<file path="src/rtl/keypad_pkg.sv">
// Shared definitions for the 4x4 keypad scanner: FSM encoding, matrix size
// and the all-released row pattern.
package keypad_pkg;

    localparam int COLS = 4;
    localparam int ROWS = 4;

    localparam logic [ROWS-1:0] KEY_NONE = '1;

    typedef enum logic [1:0] {
        ST_SCAN,
        ST_DEBOUNCE,
        ST_PRESSED,
        ST_RELEASE
    } state_t;

    // Lowest-numbered active-low row wins when several rows are pulled down.
    function automatic logic [1:0] lowest_low(input logic [ROWS-1:0] rows);
        logic [1:0] idx;
        idx = 2'd0;
        for (int i = ROWS - 1; i >= 0; i--) begin
            if (!rows[2'(i)]) begin
                idx = 2'(i);
            end
        end
        return idx;
    endfunction

endpackage

</file>
<file path="src/rtl/keypad_sync.sv">
// Two-flop synchroniser for the asynchronous keypad row lines; idles at
// all-ones so a released keypad reads as "no key" straight out of reset.
module keypad_sync #(
    parameter int WIDTH = 4
) (
    input  logic             clk,
    input  logic             reset_n,
    input  logic [WIDTH-1:0] d,
    output logic [WIDTH-1:0] q
);

    logic [WIDTH-1:0] meta_reg;
    logic [WIDTH-1:0] sync_reg;

    always_ff @(posedge clk or negedge reset_n) begin
        if (!reset_n) begin
            meta_reg <= '1;
            sync_reg <= '1;
        end else begin
            meta_reg <= d;
            sync_reg <= meta_reg;
        end
    end

    assign q = sync_reg;

endmodule

</file>
<file path="src/rtl/keypad_scanner.sv">
// 4x4 membrane keypad scanner: column strobe, row debounce, one-cycle key strobe.
// Define KEYPAD_REPEAT_EN to re-pulse key_valid while a key stays held.
module keypad_scanner
    import keypad_pkg::*;
#(
    parameter int SCAN_DIV     = 100_000,
    parameter int DEBOUNCE_CNT = 20,
    parameter int REPEAT_DLY   = 500,
    parameter int REPEAT_RATE  = 100
) (
    input  logic       clk,
    input  logic       reset_n,
    input  logic [3:0] row_n,
    output logic [3:0] col_n,
    output logic [3:0] key_code,
    output logic       key_valid,
    output logic       key_held
);

    localparam int SLOT_W = (SCAN_DIV > 1) ? $clog2(SCAN_DIV) : 1;
    localparam int DEB_W  = $clog2(DEBOUNCE_CNT + 1);
    localparam logic [SLOT_W-1:0] SLOT_LAST  = SLOT_W'(SCAN_DIV - 1);
    localparam logic [DEB_W-1:0]  DEB_TARGET = DEB_W'(DEBOUNCE_CNT);

    // The synchroniser needs two cycles to settle after a column change.
    if (SCAN_DIV < 4 || DEBOUNCE_CNT < 1 || REPEAT_RATE < 1 || REPEAT_RATE > REPEAT_DLY) begin : g_bad_params
        $error("keypad_scanner: unsupported parameter combination");
    end

    logic [ROWS-1:0]   row_sync;
    logic [SLOT_W-1:0] slot_reg;
    logic              slot_end;
    state_t            state_reg, state_next;
    logic [1:0]        col_reg, col_next;
    logic [1:0]        row_reg, row_next;
    logic [ROWS-1:0]   pat_reg, pat_next;
    logic [DEB_W-1:0]  deb_reg, deb_next, deb_inc;
    logic [3:0]        code_reg, code_next;
    logic              valid_reg, valid_next;
    logic              held_reg, held_next;
    logic              row_released;

`ifdef KEYPAD_REPEAT_EN
    localparam int REP_W = $clog2(REPEAT_DLY + 1);
    localparam logic [REP_W-1:0] REP_LAST   = REP_W'(REPEAT_DLY);
    localparam logic [REP_W-1:0] REP_RELOAD = REP_W'(REPEAT_DLY - REPEAT_RATE);
    logic [REP_W-1:0] rep_reg, rep_next, rep_inc;
`endif

    keypad_sync #(.WIDTH(ROWS)) u_sync (
        .clk     (clk),
        .reset_n (reset_n),
        .d       (row_n),
        .q       (row_sync)
    );

    assign slot_end     = (slot_reg == SLOT_LAST);
    assign deb_inc      = (deb_reg == DEB_TARGET) ? deb_reg : deb_reg + 1'b1;
    assign row_released = row_sync[row_reg];

    for (genvar gi = 0; gi < COLS; gi++) begin : g_col
        assign col_n[gi] = (col_reg != 2'(gi));
    end

    assign key_code  = code_reg;
    assign key_valid = valid_reg;
    assign key_held  = held_reg;

    always_ff @(posedge clk or negedge reset_n) begin
        if (!reset_n) begin
            slot_reg  <= '0;
            state_reg <= ST_SCAN;
            col_reg   <= '0;
            row_reg   <= '0;
            pat_reg   <= KEY_NONE;
            deb_reg   <= '0;
            code_reg  <= '0;
            valid_reg <= 1'b0;
            held_reg  <= 1'b0;
        end else begin
            slot_reg  <= slot_end ? '0 : slot_reg + 1'b1;
            state_reg <= state_next;
            col_reg   <= col_next;
            row_reg   <= row_next;
            pat_reg   <= pat_next;
            deb_reg   <= deb_next;
            code_reg  <= code_next;
            valid_reg <= valid_next;
            held_reg  <= held_next;
        end
    end

`ifdef KEYPAD_REPEAT_EN
    assign rep_inc = rep_reg + 1'b1;

    always_ff @(posedge clk or negedge reset_n) begin
        if (!reset_n) begin
            rep_reg <= '0;
        end else begin
            rep_reg <= rep_next;
        end
    end
`endif

    // All decisions are taken on the one sample per slot, in its last cycle.
    always_comb begin
        state_next = state_reg;
        col_next   = col_reg;
        row_next   = row_reg;
        pat_next   = pat_reg;
        deb_next   = deb_reg;
        code_next  = code_reg;
        valid_next = 1'b0;
        held_next  = held_reg;
`ifdef KEYPAD_REPEAT_EN
        rep_next   = rep_reg;
`endif
        if (slot_end) begin
            case (state_reg)
                ST_SCAN: begin
                    if (row_sync == KEY_NONE) begin
                        col_next = col_reg + 2'd1;
                    end else begin
                        pat_next   = row_sync;
                        row_next   = lowest_low(row_sync);
                        deb_next   = DEB_W'(1);
                        state_next = ST_DEBOUNCE;
                    end
                end
                ST_DEBOUNCE: begin
                    if (row_sync == pat_reg) begin
                        deb_next = deb_inc;
                        if (deb_inc >= DEB_TARGET) begin
                            state_next = ST_PRESSED;
                            code_next  = {row_reg, col_reg};
                            valid_next = 1'b1;
                            held_next  = 1'b1;
`ifdef KEYPAD_REPEAT_EN
                            rep_next   = '0;
`endif
                        end
                    end else begin
                        state_next = ST_SCAN;
                    end
                end
                ST_PRESSED: begin
                    if (row_released) begin
                        deb_next   = DEB_W'(1);
                        state_next = ST_RELEASE;
                    end else begin
`ifdef KEYPAD_REPEAT_EN
                        // After the first repeat, reload so every later repeat is REPEAT_RATE apart.
                        if (rep_inc == REP_LAST) begin
                            valid_next = 1'b1;
                            rep_next   = REP_RELOAD;
                        end else begin
                            rep_next   = rep_inc;
                        end
`endif
                    end
                end
                ST_RELEASE: begin
                    if (!row_released) begin
                        state_next = ST_PRESSED;
`ifdef KEYPAD_REPEAT_EN
                        rep_next   = '0;
`endif
                    end else begin
                        deb_next = deb_inc;
                        if (deb_inc >= DEB_TARGET) begin
                            held_next  = 1'b0;
                            col_next   = col_reg + 2'd1;
                            deb_next   = '0;
                            state_next = ST_SCAN;
                        end
                    end
                end
                default: state_next = ST_SCAN;
            endcase
        end
    end

endmodule

</file>
<file path="config.mk">
export PLATFORM = ihp-sg13g2
export DESIGN_NAME = keypad_scanner
export DESIGN_NICKNAME = d
export VERILOG_FILES = /design/src/rtl/keypad_pkg.sv /design/src/rtl/keypad_sync.sv /design/src/rtl/keypad_scanner.sv
export SDC_FILE = /design/constraint.sdc
export NUM_CORES = 1
export LEC_CHECK = 0
export BUFFER_PORTS_ARGS = -buffer_cell sg13g2_buf_4
export CAP_MARGIN = 20
export CORE_MARGIN = 20
export CORE_UTILIZATION = 30
export DETAILED_ROUTE_END_ITERATION = 12
export PLACE_DENSITY_LB_ADDON = 0.12
export SYNTH_ARGS = -nofsm -noshare
export SYNTH_HDL_FRONTEND = slang
export SYNTH_HIERARCHICAL = 1
export SYNTH_SLANG_ARGS = --single-unit
</file>
<file path="constraint.sdc">
create_clock -name clk -period 1.51 [get_ports clk]
set_clock_uncertainty 0.2 [all_clocks]
set_input_delay 0.0755 -clock clk [delete_from_list [all_inputs] [get_ports clk]]
set_output_delay 0.0755 -clock clk [all_outputs]
set_load 0.01 [all_outputs]
</file>
<file path="ihp-sg13g2_excerpts/config.mk">
# Excerpt of ihp-sg13g2/config.mk
# A value set with ?= is a default, which the design's own settings replace.
export DONT_USE_CELLS += \
sg13g2_lgcp_1 \
sg13g2_sighold \
sg13g2_slgcp_1 \
sg13g2_dfrbp_2
export MIN_ROUTING_LAYER    ?= Metal2
export MAX_ROUTING_LAYER    ?= Metal5
</file>
<file path="ihp-sg13g2_excerpts/tech.lef">
# Excerpt of ihp-sg13g2/lef/sg13g2_tech.lef
LAYER Metal2
  TYPE ROUTING ;
  DIRECTION VERTICAL ;
  PITCH 0.48 ;
  WIDTH 0.20 ;
END Metal2
LAYER Metal3
  TYPE ROUTING ;
  DIRECTION HORIZONTAL ;
  PITCH 0.42 ;
  WIDTH 0.20 ;
END Metal3
LAYER Metal4
  TYPE ROUTING ;
  DIRECTION VERTICAL ;
  PITCH 0.48 ;
  WIDTH 0.20 ;
END Metal4
LAYER Metal5
  TYPE ROUTING ;
  DIRECTION HORIZONTAL ;
  PITCH 0.42 ;
  WIDTH 0.20 ;
END Metal5
# Excerpt of ihp-sg13g2/lef/sg13g2_stdcell.lef
SITE CoreSite
  CLASS CORE ;
  SIZE 0.48 BY 3.78 ;
END CoreSite
</file>
<file path="ihp-sg13g2_excerpts/setRC.tcl">
# Excerpt of ihp-sg13g2/setRC.tcl
# kohm/um and pF/um, for estimates until the routed wires are extracted.
set_layer_rc -layer Metal2 -resistance 2.53519E-03 -capacitance 1.69121E-04
set_layer_rc -layer Metal3 -resistance 1.54329E-03 -capacitance 1.82832E-04
set_layer_rc -layer Metal4 -resistance 6.31424E-04 -capacitance 1.66454E-04
set_layer_rc -layer Metal5 -resistance 6.84051E-04 -capacitance 8.57431E-05
set_wire_rc -signal -resistance 2.07259E-03 -capacitance 1.73072E-04
set_wire_rc -clock -resistance 2.48603E-03 -capacitance 1.44812E-04
</file>
<file path="ihp-sg13g2_excerpts/cells.lib">
/* Excerpt of the cell library that the flow read, with its values unchanged. Cells: for some kinds
   of gate, the type with the most total area after synthesis (run 1). It also covers part of the
   worst setup path after synthesis (run 1). Delay tables are given for some arcs of that path, cut
   to the rows and columns near its slews and loads. Of an arc's conditions, only those that set its
   delay on the path are kept. Everything else is left out. */
/* ihp-sg13g2/lib/sg13g2_stdcell_typ_1p20V_25C.lib */
library (sg13g2_stdcell_typ_1p20V_25C) {
  delay_model : table_lookup;
  capacitive_load_unit (1,pf);
  leakage_power_unit : "1pW";
  time_unit : "1ns";
  voltage_unit : "1V";
  nom_temperature : 25;
  nom_voltage : 1.2;
  operating_conditions (sg13g2_stdcell_typ_1p20V_25C) {
    process : 1;
    temperature : 25;
    voltage : 1.2;
  }
  lu_table_template (TIMING_DELAY_7x7ds1) {
    variable_1 : input_net_transition;
    variable_2 : total_output_net_capacitance;
  }
  cell (sg13g2_and4_2) {
    area : 16.3296;
    pin (X) {
      direction : "output";
      function : "(A*B*C*D)";
      timing () {
        related_pin : "A";
        timing_sense : positive_unate;
        timing_type : combinational;
        cell_rise (TIMING_DELAY_7x7ds1) {
          index_1 ("0.0186, 0.0966, 0.174");
          index_2 ("0.001, 0.0468");
          values ( \
            "0.14227, 0.241777", \
            "0.174226, 0.273951", \
            "0.202519, 0.303009" \
          );
        }
      }
    }
    pin (A) {
      direction : "input";
      capacitance : 0.00237367;
    }
    pin (B) {
      direction : "input";
      capacitance : 0.00249258;
    }
    pin (C) {
      direction : "input";
      capacitance : 0.00249039;
    }
    pin (D) {
      direction : "input";
      capacitance : 0.0024971;
    }
  }
  cell (sg13g2_dfrbpq_1) {
    area : 48.9888;
    cell_leakage_power : 510.516;
    pin (Q) {
      direction : "output";
      function : "IQ";
      timing () {
        related_pin : "CLK";
        timing_sense : non_unate;
        timing_type : rising_edge;
        cell_rise (TIMING_DELAY_7x7ds1) {
          index_1 ("0.0186, 0.0966");
          index_2 ("0.001, 0.0234, 0.039");
          values ( \
            "0.156312, 0.221556, 0.264872", \
            "0.193883, 0.259702, 0.303134" \
          );
        }
      }
    }
    pin (CLK) {
      direction : "input";
      capacitance : 0.00276968;
    }
    pin (D) {
      direction : "input";
      capacitance : 0.00141962;
    }
    pin (RESET_B) {
      direction : "input";
      capacitance : 0.00508666;
    }
    ff (IQ,IQN) {
      clear : "RESET_B'";
      clocked_on : "CLK";
      next_state : "D";
    }
  }
  cell (sg13g2_nand2_1) {
    area : 7.2576;
    cell_leakage_power : 81.2456;
    pin (Y) {
      direction : "output";
      function : "!(A*B)";
    }
    pin (A) {
      direction : "input";
      capacitance : 0.00288593;
    }
    pin (B) {
      direction : "input";
      capacitance : 0.00297812;
    }
  }
  cell (sg13g2_nand4_1) {
    area : 10.8864;
    pin (Y) {
      direction : "output";
      function : "!(A*B*C*D)";
      timing () {
        related_pin : "C";
        timing_sense : negative_unate;
        timing_type : combinational;
        cell_fall (TIMING_DELAY_7x7ds1) {
          index_1 ("0.0186, 0.0966");
          index_2 ("0.001, 0.0234");
          values ( \
            "0.0791897, 0.257114", \
            "0.10484, 0.287102" \
          );
        }
      }
      timing () {
        related_pin : "D";
        timing_sense : negative_unate;
        timing_type : combinational;
        cell_fall (TIMING_DELAY_7x7ds1) {
          index_1 ("0.0966, 0.174, 0.3294");
          index_2 ("0.001, 0.0234");
          values ( \
            "0.108794, 0.289985", \
            "0.1265, 0.313436", \
            "0.15249, 0.354015" \
          );
        }
      }
    }
    pin (A) {
      direction : "input";
      capacitance : 0.00287103;
    }
    pin (B) {
      direction : "input";
      capacitance : 0.00301034;
    }
    pin (C) {
      direction : "input";
      capacitance : 0.00302907;
    }
    pin (D) {
      direction : "input";
      capacitance : 0.00299934;
    }
  }
  cell (sg13g2_nor2_2) {
    area : 10.8864;
    pin (Y) {
      direction : "output";
      function : "!(A+B)";
      timing () {
        related_pin : "B";
        timing_sense : negative_unate;
        timing_type : combinational;
        cell_rise (TIMING_DELAY_7x7ds1) {
          index_1 ("0.174, 0.3294");
          index_2 ("0.001, 0.0234, 0.039");
          values ( \
            "0.062146, 0.161613, 0.212425", \
            "0.0767924, 0.204997, 0.266687" \
          );
        }
      }
    }
    pin (A) {
      direction : "input";
      capacitance : 0.00580332;
    }
    pin (B) {
      direction : "input";
      capacitance : 0.00560432;
    }
  }
  cell (sg13g2_xnor2_1) {
    area : 14.5152;
    cell_leakage_power : 194.767;
    pin (Y) {
      direction : "output";
      function : "!(A^B)";
      timing () {
        related_pin : "B";
        timing_sense : positive_unate;
        timing_type : combinational;
        when : "A";
        cell_fall (TIMING_DELAY_7x7ds1) {
          index_1 ("0.0966, 0.174, 0.3294");
          index_2 ("0.001, 0.0234");
          values ( \
            "0.103958, 0.197621", \
            "0.124748, 0.219568", \
            "0.154555, 0.252014" \
          );
        }
      }
    }
    pin (A) {
      direction : "input";
      capacitance : 0.00562179;
    }
    pin (B) {
      direction : "input";
      capacitance : 0.00508831;
    }
  }
}
</file>
**Cells and area after synthesis (run 1), for the excerpt's cell types**

Instances and area:

| cell | count | area (sq um) |
|---|---|---|
| dfrbpq_1 | 44 | 2155.5 |
| xnor2_1 | 11 | 159.7 |
| nand2_1 | 19 | 137.9 |
| nand4_1 | 12 | 130.6 |
| and4_2 | 1 | 16.3 |
| nor2_2 | 1 | 10.9 |
| other types (26) | 124 | 1279.0 |
| all cells | 212 | 3890.0 |

**Cell delays on the worst setup path before layout (run 1)**

OpenSTA, ideal clock, no wires.

- Path kind: reg-to-reg
- Clock arrival at the launching flip-flop: 0.0000 ns

Arcs:

| cell | arc | edge in and out | input slew (ns) | load capacitance (pF) | arc delay (ns) | arrival at the output (ns) |
|---|---|---|---|---|---|---|
| dfrbpq_1 | CLK->Q | rise->rise | 0.0000 | 0.0169 | 0.1937 | 0.1937 |
| and4_2 | A->X | rise->rise | 0.0783 | 0.0140 | 0.1951 | 0.3888 |
| nand4_1 | C->Y | rise->fall | 0.0638 | 0.0222 | 0.2648 | 0.6537 |
| nor2_2 | B->Y | fall->rise | 0.2721 | 0.0139 | 0.1391 | 0.7928 |
| nand4_1 | D->Y | rise->fall | 0.1174 | 0.0051 | 0.1467 | 0.9395 |
| xnor2_1 | B->Y | fall->fall | 0.1006 | 0.0014 | 0.1068 | 1.0463 |

- Arrival: 1.0463 ns
- Data required time: 1.1875 ns
- Slack: 0.1412 ns

==> reports/metrics.cfg, run 1 <==
[logic_synthesis]
synth_top_area_share_pct=55.4
yosysMostFrequentCell=dfrbpq_1
ys_types=32
syn_area_um2=3890
synth_warnings=4
synth_nets=218
synth_top_cell_by_area=dfrbpq_1
yosys-top-cells-area=dfrbpq_1 (55%), xnor2_1 (4.1%), nand2_1 (3.5%)
syn_inst=212
yosysSeqAreaShare_pct=55.4
ys_ff_latch=44
netlist_top_cells_count=dfrbpq_1 (44), nand2_1 (19), o21ai_1 (13)
synth_ff_type=dfrbpq_1
avgSynthCellArea_um2=18.3

[setup_path]
path_max_fanout=4
required_ns=1.42
worstPathArrival_ns=1.35
cp-end-kind=register
crit_chain=or2_1 > nor4_2 > nand4_1 > nor3_2 > mux2_1
startpoint=slot_reg[13]
start_kind=register
reg2reg_from=slot_reg[13]
slowest_stage=nor4_2
path_class=register to register
slowest_delay_ns=0.23

[sta]
finalSetupViolCount=0
whs_ns=-0.00209
period_share_pct=95.1
finalHoldViolations=2
fin_setup_tns_ns=0
fanout_violations=0
period_needed_ns=1.44
fmax_ghz=0.696
tightest_slew_ns=0.226
rsz0062_at_grt=false
slew_headroom_pct=91.0
finalMaxSlewViolations=0
fin_ws_ns=0.0739

[power_and_ir_drop]
p_total_mw=2.11
p_leak_nw=508
p_per_area_nw_per_um2=454
irDropWorstVdd_mv=2.72

[final_layout]
area.growth.synth_to_final_pct=19.1
layout-drive-gt1-share_pct=17.9
final_core_util_pct=37.3
fillers=781
insertedDiodeCount=0
largest_reg_flops=17
final_nets=284

[routing]
vias=1644
postRouteAntennaNets=0
wl_um=6020
drc_errors=0
wire_per_inst_um=21.5
drt_iter0_drc=80
vias_per_cell=5.87
first_pass_iters=4

[status]
status=finished with violations
violations=negative hold slack

[placed_design]
place_congestion=0.482
pre_cts_ws_ns=0.0511
place_hpwl_um=4550
io_buffers=14

[cts]
clk_path_buf_depth=2
htree_levels=3
cts.sinks=44
cts_buffers=9
cts.clk_slew.worst_paths_ns=0.04
cts_tree=built
clockRootBuffer=buf_4
insertion_delay_ns=0.23

[die]
std_cell_rows=29
num_io_pins=16
taps=0
start_util_pct=31.3
die_area_um2=23700
die_w_um=154
dieHeight_um=154
core_um2=12400

[global_routing]
antenna_found_initial=0
grt_pass1_wl_um=9960
track_usage_pct=3.74
overflow=0
grt_pass1_vias=1720
grt_max_degree=9

[hold_path]
worstHoldPathType=register to register
worstHoldStart=u_sync/meta_reg[2]

[job]
cap_violations=0

stage by stage:
step / hold slack (ns) / area (um2) / std cells
global route: 0.00693 / 4630 / 280
CTS: 0.000278 / 4590 / 277
detailed placement: -0.0158 / 4320 / 257
global placement: -0.0163 / 4320 / 257
finish: -0.00209 / 4630 / 280
floorplan: -0.0767 / 3890 / 212
kinds of logic (layout without fill, tap and decap cells):
logic type      after synthesis  after routing  share of synthesized area [%]
simple gates                 92             92                           22.7
xor+xnor                     20             20                           7.46
compound gates               26             26                           7.13
buf+inv                      22             90                           3.87
mux                           7              7                           3.27
flops                        44             44                           55.4
other cells                   1              1                          0.187
critical path: cells and delay by family, from the launching register on:
family / cells / cell delay, ns
flops: 1 / 0.18
simple gates: 4 / 0.74
mux: 1 / 0.20
repair_timing:
item                                   in CTS  in global routing
hold buffers                                7                  0
setup endpoints to repair                   0                  8
gates resized for setup                     0                  5
setup buffers                               0                  3
endpoints found under the hold margin      11                  0
power breakdown:
part	total [mW]	switching [mW]	internal [mW]
sequential	1.57	0.00169	1.56
combinational	0.0549	0.0279	0.0270
clock	0.486	0.258	0.227
total	2.11	0.288	1.82
path summary, 6_finish.rpt:
check	cells after the start	slack, ns	endpoint
setup / recovery	5	0.07	key_code[1]
hold / removal	0	-0.002	u_sync/q[2]
setup reg to reg	5	0.07	key_code[1]
hold reg to reg	0	-0.002	u_sync/q[2]
max in group asynchronous	4	0.54	u_sync/meta_reg[1]
min in group asynchronous	2	0.22	slot_reg[12]
cells in the final DEF, fill, tap and decap left out, types with 3 or more instances in the layout:
cell / synthesis / layout
dfrbpq_1: 44 / 44
buf_1: 4 / 31
buf_4: 1 / 24
nand2_1: 19 / 18
inv_1: 9 / 13
o21ai_1: 13 / 13
nand4_1: 12 / 12
nor2_1: 12 / 12
xnor2_1: 11 / 11
xor2_1: 9 / 9
nand2b_1: 8 / 8
inv_2: 8 / 8
dlygate4sd3_1: 0 / 7
buf_2: 0 / 7
or2_1: 6 / 6
mux2_1: 7 / 6
nand3_1: 6 / 6
nor3_2: 3 / 4
nor3_1: 5 / 4
a221oi_1: 4 / 4
a21o_1: 4 / 4
and2_1: 4 / 3
a22oi_1: 3 / 3
nor2b_1: 3 / 3
nor4_1: 3 / 3
per-layer routing:
metal | track usage [%] | wire (um) | vias to the layer above
Metal5 | 0 | 0 | -
Metal3 | 6.63 | 2830 | 28
Metal1 | - | - | 895
Metal4 | 0 | 113 | 0
Metal2 | 8.52 | 3080 | 721
final cells by class:
| type | count | area [um2] | share of cell area [%] |
|---|---|---|---|
| flip-flops and latches | 44 | 2160 | 46.5 |
| clock inverters | 4 | 21.8 | 0.470 |
| multi-input cells | 145 | 1590 | 34.3 |
| tie cells | 1 | 7.26 | 0.157 |
| repair buffers | 60 | 621 | 13.4 |
| clock buffers | 9 | 131 | 2.82 |
| inverters | 17 | 107 | 2.31 |
Note: power is estimated with default switching activity, not from simulation.
==> run 2, diff against run 1 <==
--- a/config.mk
+++ b/config.mk
@@ -7,10 +7,12 @@
 export LEC_CHECK = 0
 export BUFFER_PORTS_ARGS = -buffer_cell sg13g2_buf_4
 export CAP_MARGIN = 20
+export CORE_ASPECT_RATIO = 1.75
 export CORE_MARGIN = 20
 export CORE_UTILIZATION = 30
 export DETAILED_ROUTE_END_ITERATION = 12
 export PLACE_DENSITY_LB_ADDON = 0.12
+export RECOVER_POWER = 25
 export SYNTH_ARGS = -nofsm -noshare
 export SYNTH_HDL_FRONTEND = slang
 export SYNTH_HIERARCHICAL = 1
==> reports/metrics.cfg, run 2 (synthesis gave the netlist of run 1 again) <==
[status]
status=finished, final reports clean

[sta]
period_needed_ns=1.44  ; +0.00172 ns
period_share_pct=95.2  ; +0.11 points
fmax_ghz=0.696  ; -0.12%
tightest_slew_ns=0.287  ; +0.0606 ns
finalHoldViolations=0  ; -2
finalSetupViolCount=0  ; unchanged
fin_setup_tns_ns=0  ; unchanged
finalMaxSlewViolations=0  ; unchanged
fin_ws_ns=0.0722  ; -0.00172 ns
fanout_violations=0  ; unchanged
rsz0062_at_grt=false
slew_headroom_pct=88.6  ; -2.4 points

[cts]
clk_path_buf_depth=2  ; unchanged
cts_tree=built
cts_buffers=9  ; unchanged
cts.clk_slew.worst_paths_ns=0.03  ; about the same
clockRootBuffer=buf_8
htree_levels=3  ; unchanged
cts.sinks=44  ; unchanged
insertion_delay_ns=0.18  ; -0.05 ns

[die]
die_area_um2=24000  ; +1.5%
core_um2=12700  ; +2.0%
taps=0  ; unchanged
dieHeight_um=191  ; +24%
die_w_um=126  ; -18%
num_io_pins=16  ; unchanged
start_util_pct=30.7  ; -0.61 points
std_cell_rows=39  ; +34%

[setup_path]
critical_path_buf_inv_count=0  ; unchanged
path_class=register to register
start_kind=register
reg2reg_from=slot_reg[3]
slowest_delay_ns=0.21  ; -0.02 ns
cp-end-kind=register
slowest_stage=and4_2
path_max_fanout=5  ; +1
r2r_cells=5  ; unchanged
worstPathArrival_ns=1.30  ; -0.05 ns
r2r_slack_ns=0.07  ; about the same
required_ns=1.37  ; -0.05 ns
reg2reg_to=key_code[1]
crit_chain=and4_2 > and2_1 > nand4_1 > nor3_2 > mux2_1
crit_family=simple AND/OR/NAND/NOR gates

[placed_design]
place_hpwl_um=5060  ; +11%
pre_cts_ws_ns=0.0659  ; +0.0148 ns
place_congestion=0.490  ; +1.6%
placed_area_um2=4380  ; +1.2%
io_buffers=14  ; unchanged
dp.cells=263  ; +2.3%

[final_layout]
insertedDiodeCount=0  ; unchanged
final_core_util_pct=37.8  ; +0.47 points
fillers=824  ; +5.5%
final_cell_count_no_fill=290  ; +3.6%
largest_reg_flops=17  ; unchanged
seqCellArea_um2=2160  ; +0.17%
final_common_cell=buf_1
final_nets=294  ; +3.5%
area.growth.synth_to_final_pct=23.0
fin_area_um2=4790  ; +3.3%
final_cell_mix=buf_1 (43), dfrbpq_1 (42), nand2_1 (18)
multiInputGateArea_um2=1590  ; -0.34%
layout-drive-gt1-share_pct=12.8  ; -5.1 points

[routing]
vias_per_cell=5.96  ; +1.5%
metal3_length_um=2390  ; -16%
wire_per_inst_um=23.1  ; +7.6%
top_layer=Metal4
wl_um=6710  ; +11%
drt_iter0_drc=97  ; +21%
drc_errors=0  ; unchanged
wl_metal4_um=266  ; +140%
postRouteAntennaNets=0  ; unchanged
vias=1728  ; +5.1%
first_pass_iters=4  ; unchanged
wl_metal2_um=4060  ; +32%

[power_and_ir_drop]
p_leak_nw=511  ; +0.46%
p_per_area_nw_per_um2=498  ; +9.6%
irDropWorstVdd_mv=3.07  ; +13%

[hold_path]
worstHoldPathCells=1  ; +1
hold_end=slot_reg[3]
worstHoldStart=slot_reg[3]
worstHoldPathType=register to register

[global_routing]
grt_pass1_vias=1700  ; -1.2%
grt_pass1_wl_um=11000  ; +10%
antenna_found_initial=0  ; unchanged
grt_max_degree=9  ; unchanged
track_usage_pct=4.29  ; +0.56 points
overflow=0  ; unchanged

[job]
cap_violations=0  ; unchanged

[run 2: worst register-to-register path, stage delays in order (launching register included)]
cell	delay [ns]
dfrbpq_1	0.19
and4_2	0.21
and2_1	0.16
nand4_1	0.15
nor3_2	0.21
mux2_1	0.20
[run 2: final cells by class]
type | count | share of cell area [%]
clock buffers | 9 | 4.44
clock inverters | 4 | 0.455
inverters | 17 | 2.24
multi-input cells | 145 | 33.1
flip-flops and latches | 44 | 45.1
tie cells | 1 | 0.152
repair buffers | 70 | 14.5
[run 2: layer usage]
layer	track usage (%)	vias to the layer above
Metal1	-	923
Metal2	13.1	762
Metal3	5.06	43
Metal4	0	0
Metal5	0	-
[run 2: where the power goes]
part	switching [mW]	internal [mW]
Sequential	0.00179	1.57
Combinational	0.0292	0.0273
Clock	0.311	0.446
Total	0.342	2.04
[run 2: worst max-delay path by stage]
| stage | end | slack [ns] | from | cells after the start |
|---|---|---|---|---|
| 5_1_grt | deb_reg[2] | 0.004 | slot_reg[3] | 6 |
| 3_5_place_dp | key_code[0] | 0.07 | slot_reg[5] | 5 |
| 4_1_cts | key_code[1] | 0.06 | slot_reg[5] | 5 |
| 6_report | key_code[1] | 0.07 | slot_reg[3] | 5 |
| 2_1_floorplan | slot_reg[14] | 0.14 | slot_reg[0] | 5 |
| 3_3_place_gp | deb_reg[2] | 0.07 | slot_reg[15] | 5 |
[run 2: stage by stage]
stage / hold WS (ns) / power, mW
2_1_floorplan: -0.0767 / 1.60
3_3_place_gp: -0.0154 / 1.63
3_5_place_dp: -0.0158 / 1.63
4_1_cts: 0.0826 / 2.41
5_1_grt: 0.0933 / 2.46
6_report: 0.0812 / 2.38
[run 2: repair_timing]
action,in CTS,in global routing
setup endpoints to repair,0,11
hold buffers,9,0
hold endpoints to repair,11,0
setup buffers,0,5
resized for setup,0,4
==> run 3, diff against run 2 <==
--- a/config.mk
+++ b/config.mk
@@ -8,7 +8,7 @@
 export BUFFER_PORTS_ARGS = -buffer_cell sg13g2_buf_4
 export CAP_MARGIN = 20
 export CORE_ASPECT_RATIO = 1.75
-export CORE_MARGIN = 20
+export CORE_MARGIN = 17
 export CORE_UTILIZATION = 30
 export DETAILED_ROUTE_END_ITERATION = 12
 export PLACE_DENSITY_LB_ADDON = 0.12
==> reports/metrics.cfg, run 3 (synthesis gave the netlist of run 1 again) <==
[sta]
finalHoldViolations=0  ; unchanged
fanout_violations=0  ; unchanged
tightest_slew_ns=0.238  ; -0.0486 ns
finalMaxSlewViolations=0  ; unchanged
period_needed_ns=1.44  ; +0.00527 ns
slew_headroom_pct=90.5  ; +1.9 points
period_share_pct=95.6  ; +0.35 points
finalSetupViolCount=0  ; unchanged
rsz0062_at_grt=true
fmax_ghz=0.693  ; -0.37%

[final_layout]
fillers=808  ; -1.9%
final_nets=297  ; +1.0%
final_common_cell=buf_1
final_core_util_pct=38.6  ; +0.79 points
fin_area_um2=4860  ; +1.5%
insertedDiodeCount=0  ; unchanged
largest_reg_flops=17  ; unchanged
area.growth.synth_to_final_pct=24.9
final_cell_mix=buf_1 (46), dfrbpq_1 (44), nand2_1 (19)
layout-drive-gt1-share_pct=11.3  ; -1.5 points

[die]
std_cell_rows=39  ; unchanged
core_um2=12600  ; -0.56%
num_io_pins=16  ; unchanged
die_w_um=120  ; -4.8%
dieHeight_um=185  ; -3.1%
start_util_pct=30.9  ; +0.17 points
taps=0  ; unchanged
die_area_um2=22200  ; -7.8%

[global_routing]
grt_max_degree=9  ; unchanged
track_usage_pct=4.73  ; +0.43 points
antenna_found_initial=0  ; unchanged
overflow=0  ; unchanged
grt_pass1_wl_um=11200  ; +1.7%
grt_pass1_vias=1739  ; +2.3%

[status]
status=finished, final reports clean

[setup_path]
slowest_stage=nor4_2
reg2reg_from=slot_reg[13]
path_class=register to register
path_max_fanout=4  ; -1
startpoint=slot_reg[13]
r2r_cells=5  ; unchanged
required_ns=1.37  ; about the same
critical_path_buf_inv_count=0  ; unchanged
crit_chain=or2_1 > nor4_2 > nand4_1 > nor3_2 > mux2_1
cp_num_cells=5  ; unchanged
cp-end-kind=register
slowest_delay_ns=0.24  ; +0.03 ns
start_kind=register
worstPathArrival_ns=1.30  ; about the same
crit_family=simple AND/OR/NAND/NOR gates

[routing]
wire_per_inst_um=23.3  ; +0.85%
wl_metal4_um=196  ; -26%
postRouteAntennaNets=0  ; unchanged
metal3_length_um=2350  ; -1.6%
drc_errors=0  ; unchanged
vias_per_cell=5.95  ; -0.22%
wl_metal2_um=4290  ; +5.7%
vias=1742  ; +0.81%
first_pass_iters=4  ; unchanged
wl_um=6840  ; +1.9%
drt_iter0_drc=96  ; -1.0%

[hold_path]
worstHoldStart=slot_reg[3]
worstHoldPathCells=1  ; unchanged
worstHoldPathType=register to register

[cts]
cts.clk_slew.worst_paths_ns=0.03  ; about the same
clockRootBuffer=buf_8
insertion_delay_ns=0.17  ; about the same
cts_tree=built
cts.sinks=44  ; unchanged
clk_path_buf_depth=2  ; unchanged
cts_buffers=9  ; unchanged
htree_levels=3  ; unchanged

[power_and_ir_drop]
p_per_area_nw_per_um2=489  ; -1.8%
p_leak_nw=504  ; -1.3%
irDropWorstVdd_mv=4.18  ; +36%

[job]
cap_violations=0  ; unchanged

[placed_design]
placed_area_um2=4400  ; +0.46%
io_buffers=14  ; unchanged
place_hpwl_um=5080  ; +0.51%
place_congestion=0.476  ; -2.7%

-- run 3: changes by cell type in the layout (fill, tap and decap cells not counted), moves of 2 or more --
cell           change
buf_8              +2
dfrbpq_2           -2
buf_1              +3
nor4_2             +2
dlygate4sd2_1      +2
nor4_1             -2
buf_2              -4
dfrbpq_1           +2
-- run 3: final timing paths --
path / end / slack (ns)
worst max-delay path: key_code[0] / 0.07
worst min-delay path: slot_reg[3] / 0.08
worst max register to register: key_code[0] / 0.07
worst min register to register: slot_reg[3] / 0.08
max in group asynchronous: u_sync/meta_reg[2] / 0.19
min in group asynchronous: deb_reg[1] / 0.36
-- run 3: through the flow --
stage	setup TNS, ns	std cells	hold slack (ns)	power, mW	setup slack (ns)
after floorplan	0	212	-0.0767	1.60	0.141
after global placement	0	265	-0.0159	1.63	0.0516
after detailed placement	0	265	-0.0158	1.63	0.0255
after CTS	0	287	0.0798	2.41	0.0245
after global routing	-0.124	293	0.100	2.46	-0.0426
final	0	293	0.0753	2.38	0.0669
-- run 3: where the power goes --
| part | switching, mW | total (mW) | internal, mW |
|---|---|---|---|
| clock | 0.304 | 0.751 | 0.446 |
| combinational | 0.0290 | 0.0561 | 0.0271 |
| sequential | 0.00162 | 1.57 | 1.57 |
-- run 3: layout make-up --
class	instances	area, um2	share of cell area (%)
tie	1	7.26	0.149
timing repair buffer	73	755	15.5
clock inverter	4	21.8	0.448
multi-input combinational	145	1600	32.9
inverter	17	107	2.20
sequential	44	2160	44.4
clock buffer	9	212	4.37
-- run 3: routing by layer --
layer / part of all wire, % / vias up / global-route usage [%]
Metal3: 34 / 44 / 5.71
Metal5: 0.029 / - / 0
Metal4: 2.9 / 2 / 0
Metal2: 63 / 771 / 14.1
Metal1: - / 925 / -
-- run 3: timing repair --
item                                    in CTS  in global routing
endpoints found under the setup margin       0                 11
endpoints found under the hold margin        9                  0
setup buffers                                0                  6
hold buffers                                 9                  0
resized for setup                            0                  4
